`src/rtl/store_narrow_buffer.sv`:
```
// store_narrow_buffer: narrows MEM-stage store data to byte/half/word/double,
// places it on the correct byte lanes of a doubleword-aligned write, and queues
// it in a small FIFO that drains to data memory over a valid/ready handshake.
//
// Ports:
//   clk, reset          clock, asynchronous active-low reset
//   in_valid/in_ready   store request handshake
//   in_addr/in_data     byte address and register value of the store
//   in_size             00 byte, 01 half, 10 word, 11 double
//   mem_valid/mem_ready write handshake toward data memory
//   mem_addr            doubleword-aligned address of the head entry
//   mem_wdata           lane-placed, zero-filled write data of the head entry
//   mem_byte_en         byte-lane enables of the head entry
//   count               number of occupied entries
//   misaligned          one-cycle pulse after a misaligned request is consumed
module store_narrow_buffer #(
    parameter int unsigned DEPTH = 4
) (
    input  logic                   clk,
    input  logic                   reset,
    input  logic                   in_valid,
    output logic                   in_ready,
    input  logic [63:0]            in_addr,
    input  logic [63:0]            in_data,
    input  logic [1:0]             in_size,
    output logic                   mem_valid,
    input  logic                   mem_ready,
    output logic [63:0]            mem_addr,
    output logic [63:0]            mem_wdata,
    output logic [7:0]             mem_byte_en,
    output logic [$clog2(DEPTH):0] count,
    output logic                   misaligned
);

    localparam int unsigned PW = $clog2(DEPTH);
    localparam int unsigned CW = PW + 1;

    typedef struct packed {
        logic [63:0] addr;
        logic [63:0] wdata;
        logic [7:0]  byte_en;
    } entry_t;

    entry_t          entry_q [DEPTH];
    entry_t          entry_d [DEPTH];
    logic [PW-1:0]   head_q, head_d;
    logic [PW-1:0]   tail_q, tail_d;
    logic [CW-1:0]   count_q, count_d;
    logic            in_ready_q, in_ready_d;
    logic            mem_valid_q, mem_valid_d;
    logic            misaligned_q, misaligned_d;

    logic [63:0]     size_mask;
    logic [7:0]      base_be;
    logic            misal;
    logic            accept;
    logic            enq;
    logic            deq;
    entry_t          new_entry;

    // Narrowing, lane placement, alignment check and FIFO bookkeeping.
    always_comb begin
        size_mask    = '1;
        base_be      = 8'hFF;
        misal        = 1'b0;
        entry_d      = entry_q;
        head_d       = head_q;
        tail_d       = tail_q;
        count_d      = count_q;

        case (in_size)
            2'b00: begin
                size_mask = 64'h0000_0000_0000_00FF;
                base_be   = 8'h01;
                misal     = 1'b0;
            end
            2'b01: begin
                size_mask = 64'h0000_0000_0000_FFFF;
                base_be   = 8'h03;
                misal     = in_addr[0];
            end
            2'b10: begin
                size_mask = 64'h0000_0000_FFFF_FFFF;
                base_be   = 8'h0F;
                misal     = |in_addr[1:0];
            end
            default: begin
                size_mask = '1;
                base_be   = 8'hFF;
                misal     = |in_addr[2:0];
            end
        endcase

        new_entry.addr    = {in_addr[63:3], 3'b000};
        new_entry.wdata   = (in_data & size_mask) << {in_addr[2:0], 3'b000};
        new_entry.byte_en = base_be << in_addr[2:0];

        // A misaligned request still completes its handshake but is dropped.
        accept = in_valid & in_ready_q;
        enq    = accept & ~misal;
        deq    = mem_valid_q & mem_ready;

        if (enq) begin
            entry_d[tail_q] = new_entry;
            tail_d          = tail_q + PW'(1);
        end
        if (deq) begin
            head_d = head_q + PW'(1);
        end

        case ({enq, deq})
            2'b10:   count_d = count_q + CW'(1);
            2'b01:   count_d = count_q - CW'(1);
            default: count_d = count_q;
        endcase

        in_ready_d   = (count_d != CW'(DEPTH));
        mem_valid_d  = (count_d != '0);
        misaligned_d = accept & misal;
    end

    // State registers; reset clears entries so mem_* read 0 out of reset.
    always_ff @(posedge clk or negedge reset) begin
        if (!reset) begin
            for (int i = 0; i < int'(DEPTH); i++) begin
                entry_q[i] <= '0;
            end
            head_q       <= '0;
            tail_q       <= '0;
            count_q      <= '0;
            in_ready_q   <= 1'b1;
            mem_valid_q  <= 1'b0;
            misaligned_q <= 1'b0;
        end else begin
            entry_q      <= entry_d;
            head_q       <= head_d;
            tail_q       <= tail_d;
            count_q      <= count_d;
            in_ready_q   <= in_ready_d;
            mem_valid_q  <= mem_valid_d;
            misaligned_q <= misaligned_d;
        end
    end

    assign in_ready    = in_ready_q;
    assign mem_valid   = mem_valid_q;
    assign count       = count_q;
    assign misaligned  = misaligned_q;
    assign mem_addr    = entry_q[head_q].addr;
    assign mem_wdata   = entry_q[head_q].wdata;
    assign mem_byte_en = entry_q[head_q].byte_en;

endmodule

```
`config.mk`:
```
export PLATFORM = asap7
export DESIGN_NAME = store_narrow_buffer
export DESIGN_NICKNAME = d
export VERILOG_FILES = /design/src/rtl/store_narrow_buffer.sv
export SDC_FILE = /design/constraint.sdc
export NUM_CORES = 1
export LEC_CHECK = 0
export BUFFER_PORTS_ARGS = -buffer_cell BUFx3_ASAP7_75t_R
export CORE_UTILIZATION = 55
export CORNER = BC
export DETAILED_ROUTE_END_ITERATION = 16
export GPL_ROUTABILITY_DRIVEN = 0
export PLACE_DENSITY = 0.85
export SYNTH_ARGS = -nofsm -noshare
export SYNTH_HDL_FRONTEND = slang
export SYNTH_SLANG_ARGS = --single-unit
```
`constraint.sdc`:
```
# times in ps, capacitances in fF
create_clock -name clk -period 270 [get_ports clk]
set_input_delay 54 -clock clk [delete_from_list [all_inputs] [get_ports clk]]
set_output_delay 54 -clock clk [all_outputs]
set_load 0.5 [all_outputs]
```
`asap7_excerpts/config.mk`:
```
# Excerpt of asap7/config.mk
# The design's config.mk overrides what is set with ?=.
export DONT_USE_CELLS          = *x1p*_ASAP7* *xp*_ASAP7*
export DONT_USE_CELLS          += SDF* ICG*
export IO_PLACER_H             ?= M4
export IO_PLACER_V             ?= M5
export PLACE_DENSITY ?= 0.60
export MIN_ROUTING_LAYER       ?= M2
export MIN_CLK_ROUTING_LAYER   ?= M4
export MAX_ROUTING_LAYER       ?= M7
```
`asap7_excerpts/tech.lef`:
```
# Excerpt of asap7/lef/asap7_tech_1x_201209.lef
LAYER M2
  TYPE ROUTING ;
  DIRECTION HORIZONTAL ;
  WIDTH 0.018 ;
  PITCH 0.045 0.036 ;
END M2
LAYER M3
  TYPE ROUTING ;
  DIRECTION VERTICAL ;
  PITCH 0.036 ;
  WIDTH 0.018 ;
END M3
LAYER M4
  TYPE ROUTING ;
  DIRECTION HORIZONTAL ;
  PITCH 0.048 ;
  WIDTH 0.024 ;
END M4
LAYER M5
  TYPE ROUTING ;
  DIRECTION VERTICAL ;
  PITCH 0.048 ;
  WIDTH 0.024 ;
END M5
LAYER M6
  TYPE ROUTING ;
  DIRECTION HORIZONTAL ;
  PITCH 0.064 ;
  WIDTH 0.032 ;
END M6
LAYER M7
  TYPE ROUTING ;
  DIRECTION VERTICAL ;
  PITCH 0.064 ;
  WIDTH 0.032 ;
  TYPE ROUTING ;
  DIRECTION VERTICAL ;
END M7
# Excerpt of asap7/lef/asap7sc7p5t_28_R_1x_220121a.lef
SITE asap7sc7p5t
  CLASS CORE ;
  SIZE 0.054 BY 0.270 ;
END asap7sc7p5t
```
`asap7_excerpts/setRC.tcl`:
```
# Excerpt of asap7/setRC.tcl
# kohm/um and fF/um, for estimates until the routed wires are extracted.
set_layer_rc -layer M2 -resistance 4.62311E-02 -capacitance 1.84542E-01
set_layer_rc -layer M3 -resistance 3.63251E-02 -capacitance 1.53955E-01
set_layer_rc -layer M4 -resistance 2.03083E-02 -capacitance 1.89434E-01
set_layer_rc -layer M5 -resistance 1.93005E-02 -capacitance 1.71593E-01
set_layer_rc -layer M6 -resistance 1.18619E-02 -capacitance 1.76146E-01
set_layer_rc -layer M7 -resistance 1.25311E-02 -capacitance 1.47030E-01
set_wire_rc -signal -resistance 3.23151E-02 -capacitance 1.73323E-01
set_wire_rc -clock -resistance 5.13971E-02 -capacitance 1.44549E-01
```
`asap7_excerpts/cells.lib`:
```
/* An excerpt, not the whole library; the values are those that the flow read. Cells: for some kinds
   of gate, the type with the most total area after synthesis. Some cells of the worst setup path
   after synthesis are included. Delay tables are given for some arcs of that path. All files have
   the units and conditions of the first. Other cells, attributes and tables are omitted. */
/* asap7/lib/NLDM/asap7sc7p5t_AO_RVT_FF_nldm_211120.lib.gz */
library (asap7sc7p5t_AO_RVT_FF_nldm_211120) {
  delay_model : table_lookup;
  capacitive_load_unit (1,ff);
  leakage_power_unit : "1pW";
  time_unit : "1ps";
  voltage_unit : "1V";
  input_threshold_pct_fall : 50;
  input_threshold_pct_rise : 50;
  nom_temperature : 0;
  nom_voltage : 0.77;
  output_threshold_pct_fall : 50;
  output_threshold_pct_rise : 50;
  slew_lower_threshold_pct_fall : 10;
  slew_lower_threshold_pct_rise : 10;
  slew_upper_threshold_pct_fall : 90;
  slew_upper_threshold_pct_rise : 90;
  operating_conditions (PVT_0P77V_0C) {
    process : 1;
    temperature : 0;
    voltage : 0.77;
  }
  cell (AO21x1_ASAP7_75t_R) {
    area : 0.08748;
    leakage_power () {
      value : 82.0151;
    }
    pin (Y) {
      direction : output;
      function : "(A1 * A2) + (B)";
      max_capacitance : 46.08;
    }
    pin (A1) {
      direction : input;
      capacitance : 0.620008;
    }
    pin (A2) {
      direction : input;
      capacitance : 0.634173;
    }
    pin (B) {
      direction : input;
      capacitance : 0.634463;
    }
  }
}
/* asap7/lib/NLDM/asap7sc7p5t_INVBUF_RVT_FF_nldm_220122.lib.gz */
library (asap7sc7p5t_INVBUF_RVT_FF_nldm_211120) {
  lu_table_template (delay_template_7x7_x1) {
    variable_1 : input_net_transition;
    variable_2 : total_output_net_capacitance;
  }
  cell (BUFx2_ASAP7_75t_R) {
    area : 0.0729;
    pin (Y) {
      direction : output;
      function : "A";
      max_capacitance : 92.16;
      timing () {
        related_pin : "A";
        timing_sense : positive_unate;
        timing_type : combinational;
        cell_rise (delay_template_7x7_x1) {
          index_1 ("5, 10, 20, 40, 80, 160, 320");
          index_2 ("1.44, 2.88, 5.76, 11.52, 23.04, 46.08, 92.16");
          values ( \
            "12.833, 15.1458, 19.2469, 27.0069, 42.2618, 72.6543, 133.354", \
            "14.375, 16.6819, 20.7855, 28.5441, 43.7948, 74.1835, 134.892", \
            "17.1077, 19.4002, 23.4934, 31.2509, 46.5124, 76.8973, 137.61", \
            "20.8177, 23.184, 27.2907, 35.1222, 50.3904, 80.7705, 141.482", \
            "25.6039, 28.1015, 32.3042, 40.0777, 55.4388, 85.8452, 146.558", \
            "31.6728, 34.398, 38.8072, 46.5747, 61.8341, 92.0182, 152.527", \
            "38.4882, 41.6179, 46.4592, 54.3858, 69.8277, 100.137, 160.306" \
          );
        }
      }
    }
    pin (A) {
      direction : input;
      capacitance : 0.577042;
    }
  }
}
/* asap7/lib/NLDM/asap7sc7p5t_SIMPLE_RVT_FF_nldm_211120.lib.gz */
library (asap7sc7p5t_SIMPLE_RVT_FF_nldm_250407) {
  lu_table_template (delay_template_7x7) {
    variable_1 : input_net_transition;
    variable_2 : total_output_net_capacitance;
  }
  cell (AND4x2_ASAP7_75t_R) {
    area : 0.11664;
    pin (Y) {
      direction : output;
      function : "(A * B * C * D)";
      max_capacitance : 92.16;
      timing () {
        related_pin : "C";
        timing_sense : positive_unate;
        timing_type : combinational;
        cell_rise (delay_template_7x7) {
          index_1 ("5, 10, 20, 40, 80, 160, 320");
          index_2 ("1.44, 2.88, 5.76, 11.52, 23.04, 46.08, 92.16");
          values ( \
            "25.9816, 29.2532, 34.5815, 43.5585, 59.6119, 90.3532, 151.238", \
            "26.7633, 30.035, 35.3594, 44.3391, 60.3978, 91.1346, 151.998", \
            "28.2123, 31.4812, 36.802, 45.783, 61.8433, 92.5866, 153.455", \
            "30.7819, 34.1187, 39.4937, 48.5091, 64.6129, 95.3696, 156.24", \
            "34.9204, 38.3055, 43.7249, 52.9051, 69.1761, 100.047, 160.919", \
            "41.2708, 44.787, 50.3954, 59.6683, 76.0056, 107.025, 168.1", \
            "50.6486, 54.4838, 60.4592, 70.0532, 86.6389, 117.699, 178.812" \
          );
        }
      }
    }
    pin (A) {
      direction : input;
      capacitance : 0.656848;
    }
    pin (B) {
      direction : input;
      capacitance : 0.613642;
    }
    pin (C) {
      direction : input;
      capacitance : 0.611367;
    }
    pin (D) {
      direction : input;
      capacitance : 0.629098;
    }
  }
  cell (NOR2x1_ASAP7_75t_R) {
    area : 0.08748;
    cell_leakage_power : 45.8729;
    leakage_power () {
      value : 45.8729;
    }
    pin (Y) {
      direction : output;
      function : "(!A * !B)";
      max_capacitance : 46.08;
    }
    pin (A) {
      direction : input;
      capacitance : 1.08944;
    }
    pin (B) {
      direction : input;
      capacitance : 1.10419;
    }
  }
}
/* asap7/lib/NLDM/asap7sc7p5t_SEQ_RVT_FF_nldm_220123.lib */
library (asap7sc7p5t_SEQ_RVT_FF_nldm_220123) {
  cell (DFFASRHQNx1_ASAP7_75t_R) {
    area : 0.37908;
    leakage_power () {
      value : 190.671;
    }
    pin (QN) {
      direction : output;
      function : "IQN";
      max_capacitance : 46.08;
    }
    pin (CLK) {
      direction : input;
      capacitance : 0.503152;
    }
    pin (D) {
      direction : input;
      capacitance : 0.623429;
    }
    pin (RESETN) {
      direction : input;
      capacitance : 0.802909;
    }
    pin (SETN) {
      direction : input;
      capacitance : 1.16446;
    }
    ff (IQN,IQNN) {
      clear : "!SETN";
      clocked_on : "CLK";
      next_state : "!D";
      preset : "!RESETN";
    }
  }
}
```
The excerpt's cells in the synthesized netlist:

Cells by type
* DFFASRHQNx1: number 542, area 205.461 µm²
* AO21x1: number 750, area 65.610 µm²
* NOR2x1: number 358, area 31.318 µm²
* BUFx2: number 222, area 16.184 µm²
* AND4x2: number 1, area 0.117 µm²
* types not in the excerpt (26): number 1271, area 111.450 µm²
* total: number 3144, area 430.139 µm²

Slew, load and delay along the worst setup path after synthesis:

Ideal clock, no wire load.

* path kind: input port to flip-flop
* arrival at the input port: 54.0 ps

Arcs
* BUFx6f: pins A->Y, edge in and out fall->fall, slew at the input 0.0 ps, load 5.72 fF, arc delay 11.6 ps, output arrival 65.6 ps
* OA21x2: pins B->Y, edge in and out fall->fall, slew at the input 8.2 ps, load 1.33 fF, arc delay 13.4 ps, output arrival 79.0 ps
* BUFx6f: pins A->Y, edge in and out fall->fall, slew at the input 7.8 ps, load 5.76 fF, arc delay 14.3 ps, output arrival 93.2 ps
* AOI21x1: pins B->Y, edge in and out fall->rise, slew at the input 8.3 ps, load 1.70 fF, arc delay 11.1 ps, output arrival 104.4 ps
* BUFx4f: pins A->Y, edge in and out rise->rise, slew at the input 16.0 ps, load 6.30 fF, arc delay 18.1 ps, output arrival 122.5 ps
* AND4x2: pins C->Y, edge in and out rise->rise, slew at the input 12.7 ps, load 3.58 fF, arc delay 31.7 ps, output arrival 154.2 ps
* BUFx2: pins A->Y, edge in and out rise->rise, slew at the input 18.7 ps, load 5.74 fF, arc delay 23.1 ps, output arrival 177.3 ps
* BUFx3: pins A->Y, edge in and out rise->rise, slew at the input 20.1 ps, load 10.45 fF, arc delay 24.7 ps, output arrival 202.0 ps
* OA21x2: pins A2->Y, edge in and out rise->rise, slew at the input 24.0 ps, load 0.62 fF, arc delay 18.6 ps, output arrival 220.6 ps

* arrival: 220.6 ps
* required time: 255.3 ps
* slack: 34.7 ps

==> results summary <==
The run finished, with violations left. The checks that failed: slew limit, setup timing. The proportion of total power due to net switching is 0.349. The part of the cycle the worst path needs is 1.21. The number of DRC markers in iteration 0 is 1080. The dominant cell type by count on the critical path is BUFx12f_ASAP7_75t_R.

The critical path data arrival time is 274 ps. The number of diodes added for antenna fixing came out at 0. The layout overhead on the synthesized area is 19.6%. Summed over all nets, wire length on M3 after detailed routing comes to 5.63 mm. In the final routing, the length of wire on M2 measures 3.22 mm. In this run the power density over the cells is 33400 nW/um2. The chip width is 30.0 um. The achievable clock frequency is 3050 MHz. In the final layout, the share of cells above drive strength 1 is 0.280. In the layout the commonest cells are AO21x1_ASAP7_75t_R (748), DFFASRHQNx1_ASAP7_75t_R (542), TIEHIx1_ASAP7_75t_R (542). Wire segments on M4 add up to 1.89 mm in the final route. The data required time of the worst path is 216 ps. The least setup slack across all paths after layout is -57.7 ps. The number of max-slew violations in the final report is 34.

The library cell used most frequently in the layout, excluding fill and tap cells, is AO21x1_ASAP7_75t_R. The number of register bits inferred by synthesis is 542. The endpoint of the lowest-slack register-to-register path is entry_q[237]. After synthesis, the mean cell area works out to 0.137 um2. The critical path's top delay family is buffers and inverters.

The worst hold path stage count came out at 3. The Yosys warning count came out at 1. The path depth of the worst reg2reg path came out at 6. The floorplan step defined a core boundary enclosing 776 um2.

The instance area at placement came out at 483 um2. The total negative slack came out at -6413 ps. The clock-pin slew reported for the worst setup and hold paths after clock tree synthesis is 16 ps. By area the synthesized netlist is led by DFFASRHQNx1_ASAP7_75t_R (48%), AO21x1_ASAP7_75t_R (15%), NOR2x1_ASAP7_75t_R (7.3%), AND2x2_ASAP7_75t_R (6.1%), OA211x2_ASAP7_75t_R (4.1%).

The minimum period implied by the final worst setup slack is 328 ps. The signal on the critical path passes through BUFx6f, BUFx12f, BUFx12f, NAND2x1, OA211x2, AO21x1, BUFx3. The number of sinks on the clock net is 542. Summed over all instances, the cell type with the most area after synthesis is DFFASRHQNx1_ASAP7_75t_R.

The largest voltage drop on the vdd net is 10.8 mV. The type of the most critical hold path is in2reg. The normalized max-slew margin is -0.128. Input and output buffers added on the ports amount to 272. The launch point of the worst reg-to-reg path is in_ready. The clock insertion delay at the later pin of the skew report is 81 ps. The number of vias after detailed routing came out at 33000. The initial cell density of the core came out at 0.554. Before antenna repair, the detailed router went through 6 iterations. The internal power consumption came out at 11200 uW. The placed wire-length estimate came out at 7.19 mm. The portion of total power attributed to sequential cells is 0.341. Setup repair after global routing could not meet its margin everywhere. The post-synthesis cell area is 430 um2. The average wire length per cell after detail routing is 2.55 um. The global-route congestion overflow total came out at 0. The share of power burned in the clock network came out at 0.135.

The worst hold slack is 2.07 ps. The number of vias per cell after detailed routing is 7.67. The maximum level of the CTS H-tree is 1. The transition at the pin with the smallest max-transition slack is 361 ps.

The analysis attributes to net switching a power of 6010 uW. The number of standard-cell rows in the floorplan is 103. The clock tree from TritonCTS is done. The number of nets with antenna violations after routing came out at 0. The standard cell with the maximum stage delay on the critical path is DFFASRHQNx1_ASAP7_75t_R. In this run the worst path has a maximum fanout of 31. The number of nets in the finished design came out at 4164. The die area is 898 um2. The critical path contains buffers and inverters numbering 4 combined. The largest stage delay on the critical path is 49 ps. The combinational fraction of design power is 0.525. The setup path with the least slack is of type reg2out. The register-to-register setup slack came out at 34 ps. The worst hold path begins at in_addr[58]. The longest clock path from root to sink contains 3 buffers. The global routing usage summed across all routing layers is 0.144. The number of buffers added by the clock tree synthesis step came out at 29. The post-synthesis sequential area ratio is 0.478. The cell count after synthesis came out at 3144. The filler cell count came out at 3663. The cell area after layout came out at 515 um2. For hold timing, the worst endpoint is entry_q[402]. Measured along the y axis, the die boundary spans 30.0 um. The worst clock skew on the final layout is 13.3 ps. The type of destination of the critical path is an output port.

The top-area cell type share of the netlist area came out at 0.478. Clock tree synthesis selected as its root buffer the cell BUFx8_ASAP7_75t_R. The DRC violations left is 0. Summed over all cells, the static leakage comes to 0.265 uW. Setup violations remaining at the end of the flow were counted as 133.

The worst setup path is launched from a register. The final wirelength came out at 11.0 mm. The pin count of the biggest net entering global routing is 97. The count of maximum capacitance violations came out at 0. The count of cell types in the netlist is 31. The pre-CTS worst setup slack is 20.5 ps. The first global-routing pass estimated 16.6 mm of wire. The final hold violation count is 0.

The number of global-route vias before repair is 29500. The number of primary I/O pins is 276. The total chip power came out at 17200 uW.
## power groups by stage
stage / Sequential (uW) / Clock, uW / Combinational, uW
2_1_floorplan: 5810 / 0 / 6240
3_3_place_gp: 5890 / 0 / 8130
3_5_place_dp: 5910 / 0 / 8220
4_1_cts: 5850 / 2310 / 8910
5_1_grt: 5930 / 2400 / 9390
6_report: 5870 / 2320 / 9030
## per-layer routing
layer	up-vias	track usage	share of wire
M4	281	0.0398	0.17
M3	3228	0.310	0.51
M5	10	0.0195	0.022
M2	17900	0.335	0.29
M6	0	0	0.00036
M1	11700	-	-
M7	-	0	0
## worst reg2reg max path: cells and delay by family (launching register included)
family,cells,stage delay [ps]
AOI/OAI and AO/OA,1,19
and+or+nand+nor,3,118
DFF,1,40
buffers and inverters,2,47
## kinds of logic (layout without fill, tap and decap cells)
group           count (synthesis)  in the layout  synth area share
other cells                     2            545          0.000203
xor+xnor                        8              8           0.00298
compound gates               1115           1115             0.253
simple gates                  938            938             0.191
buf+inv                       539            904            0.0747
flops                         542            542             0.478
## cell usage after synthesis (all sizes together)
cell,number
OR3,1
OAI21,13
AO21,755
AND4,6
TIELO,1
OR2,3
OA211,152
DFFASRHQN,542
NAND2,164
INV,279
AOI22,6
BUF,260
AO22,1
OR4,3
TIEHI,1
XNOR2,8
OR5,2
NOR2,358
AO221,22
AND2,299
AND3,101
OA21,23
AOI221,3
AND5,1
AO32,32
AOI21,108
## final cells by class
type	instances	area [um2]	share of cell area
sequential	542	205	0.399
multi-input combinational	2061	193	0.376
timing repair buffer	572	59.6	0.116
tie	545	23.8	0.0463
inverter	279	12.2	0.0238
clock buffer	44	11.6	0.0226
tap	258	7.52	0.0146
clock inverter	9	1.01	0.00195
## per-stage QoR
step	std cells	utilization
after global routing	4310	0.663
after CTS	4299	0.660
final	4310	0.663
after global placement	4101	0.622
after floorplan	3687	-
after detailed placement	4101	0.622
## registers in the layout, indices dropped and copies added, names as in the netlist
register and cells:
misaligned 1, mem_valid 1, count 3, entry_q 532, head_q 2, in_ready 1
tail_q 2
## worst max path at each step
stage,cells after the start,endpoint,start,slack (ps)
floorplan,9,entry_q[4],in_addr[0],35
global placement,7,entry_q[467],in_addr[1],23
detailed placement,8,entry_q[56],in_addr[0],21
CTS,7,mem_addr[26],head_q[0],-50
global route,7,mem_wdata[15],head_q[0],-62
finish,7,mem_addr[36],head_q[0],-58
## what timing repair did
action	CTS	global route
hold endpoints to repair	262	7
pin swaps	6	7
endpoints found under the setup margin	133	133
cloned	21	4
setup buffers	18	5
gates resized for setup	93	31
hold buffers	106	6
(Power assumes the default switching activity.)
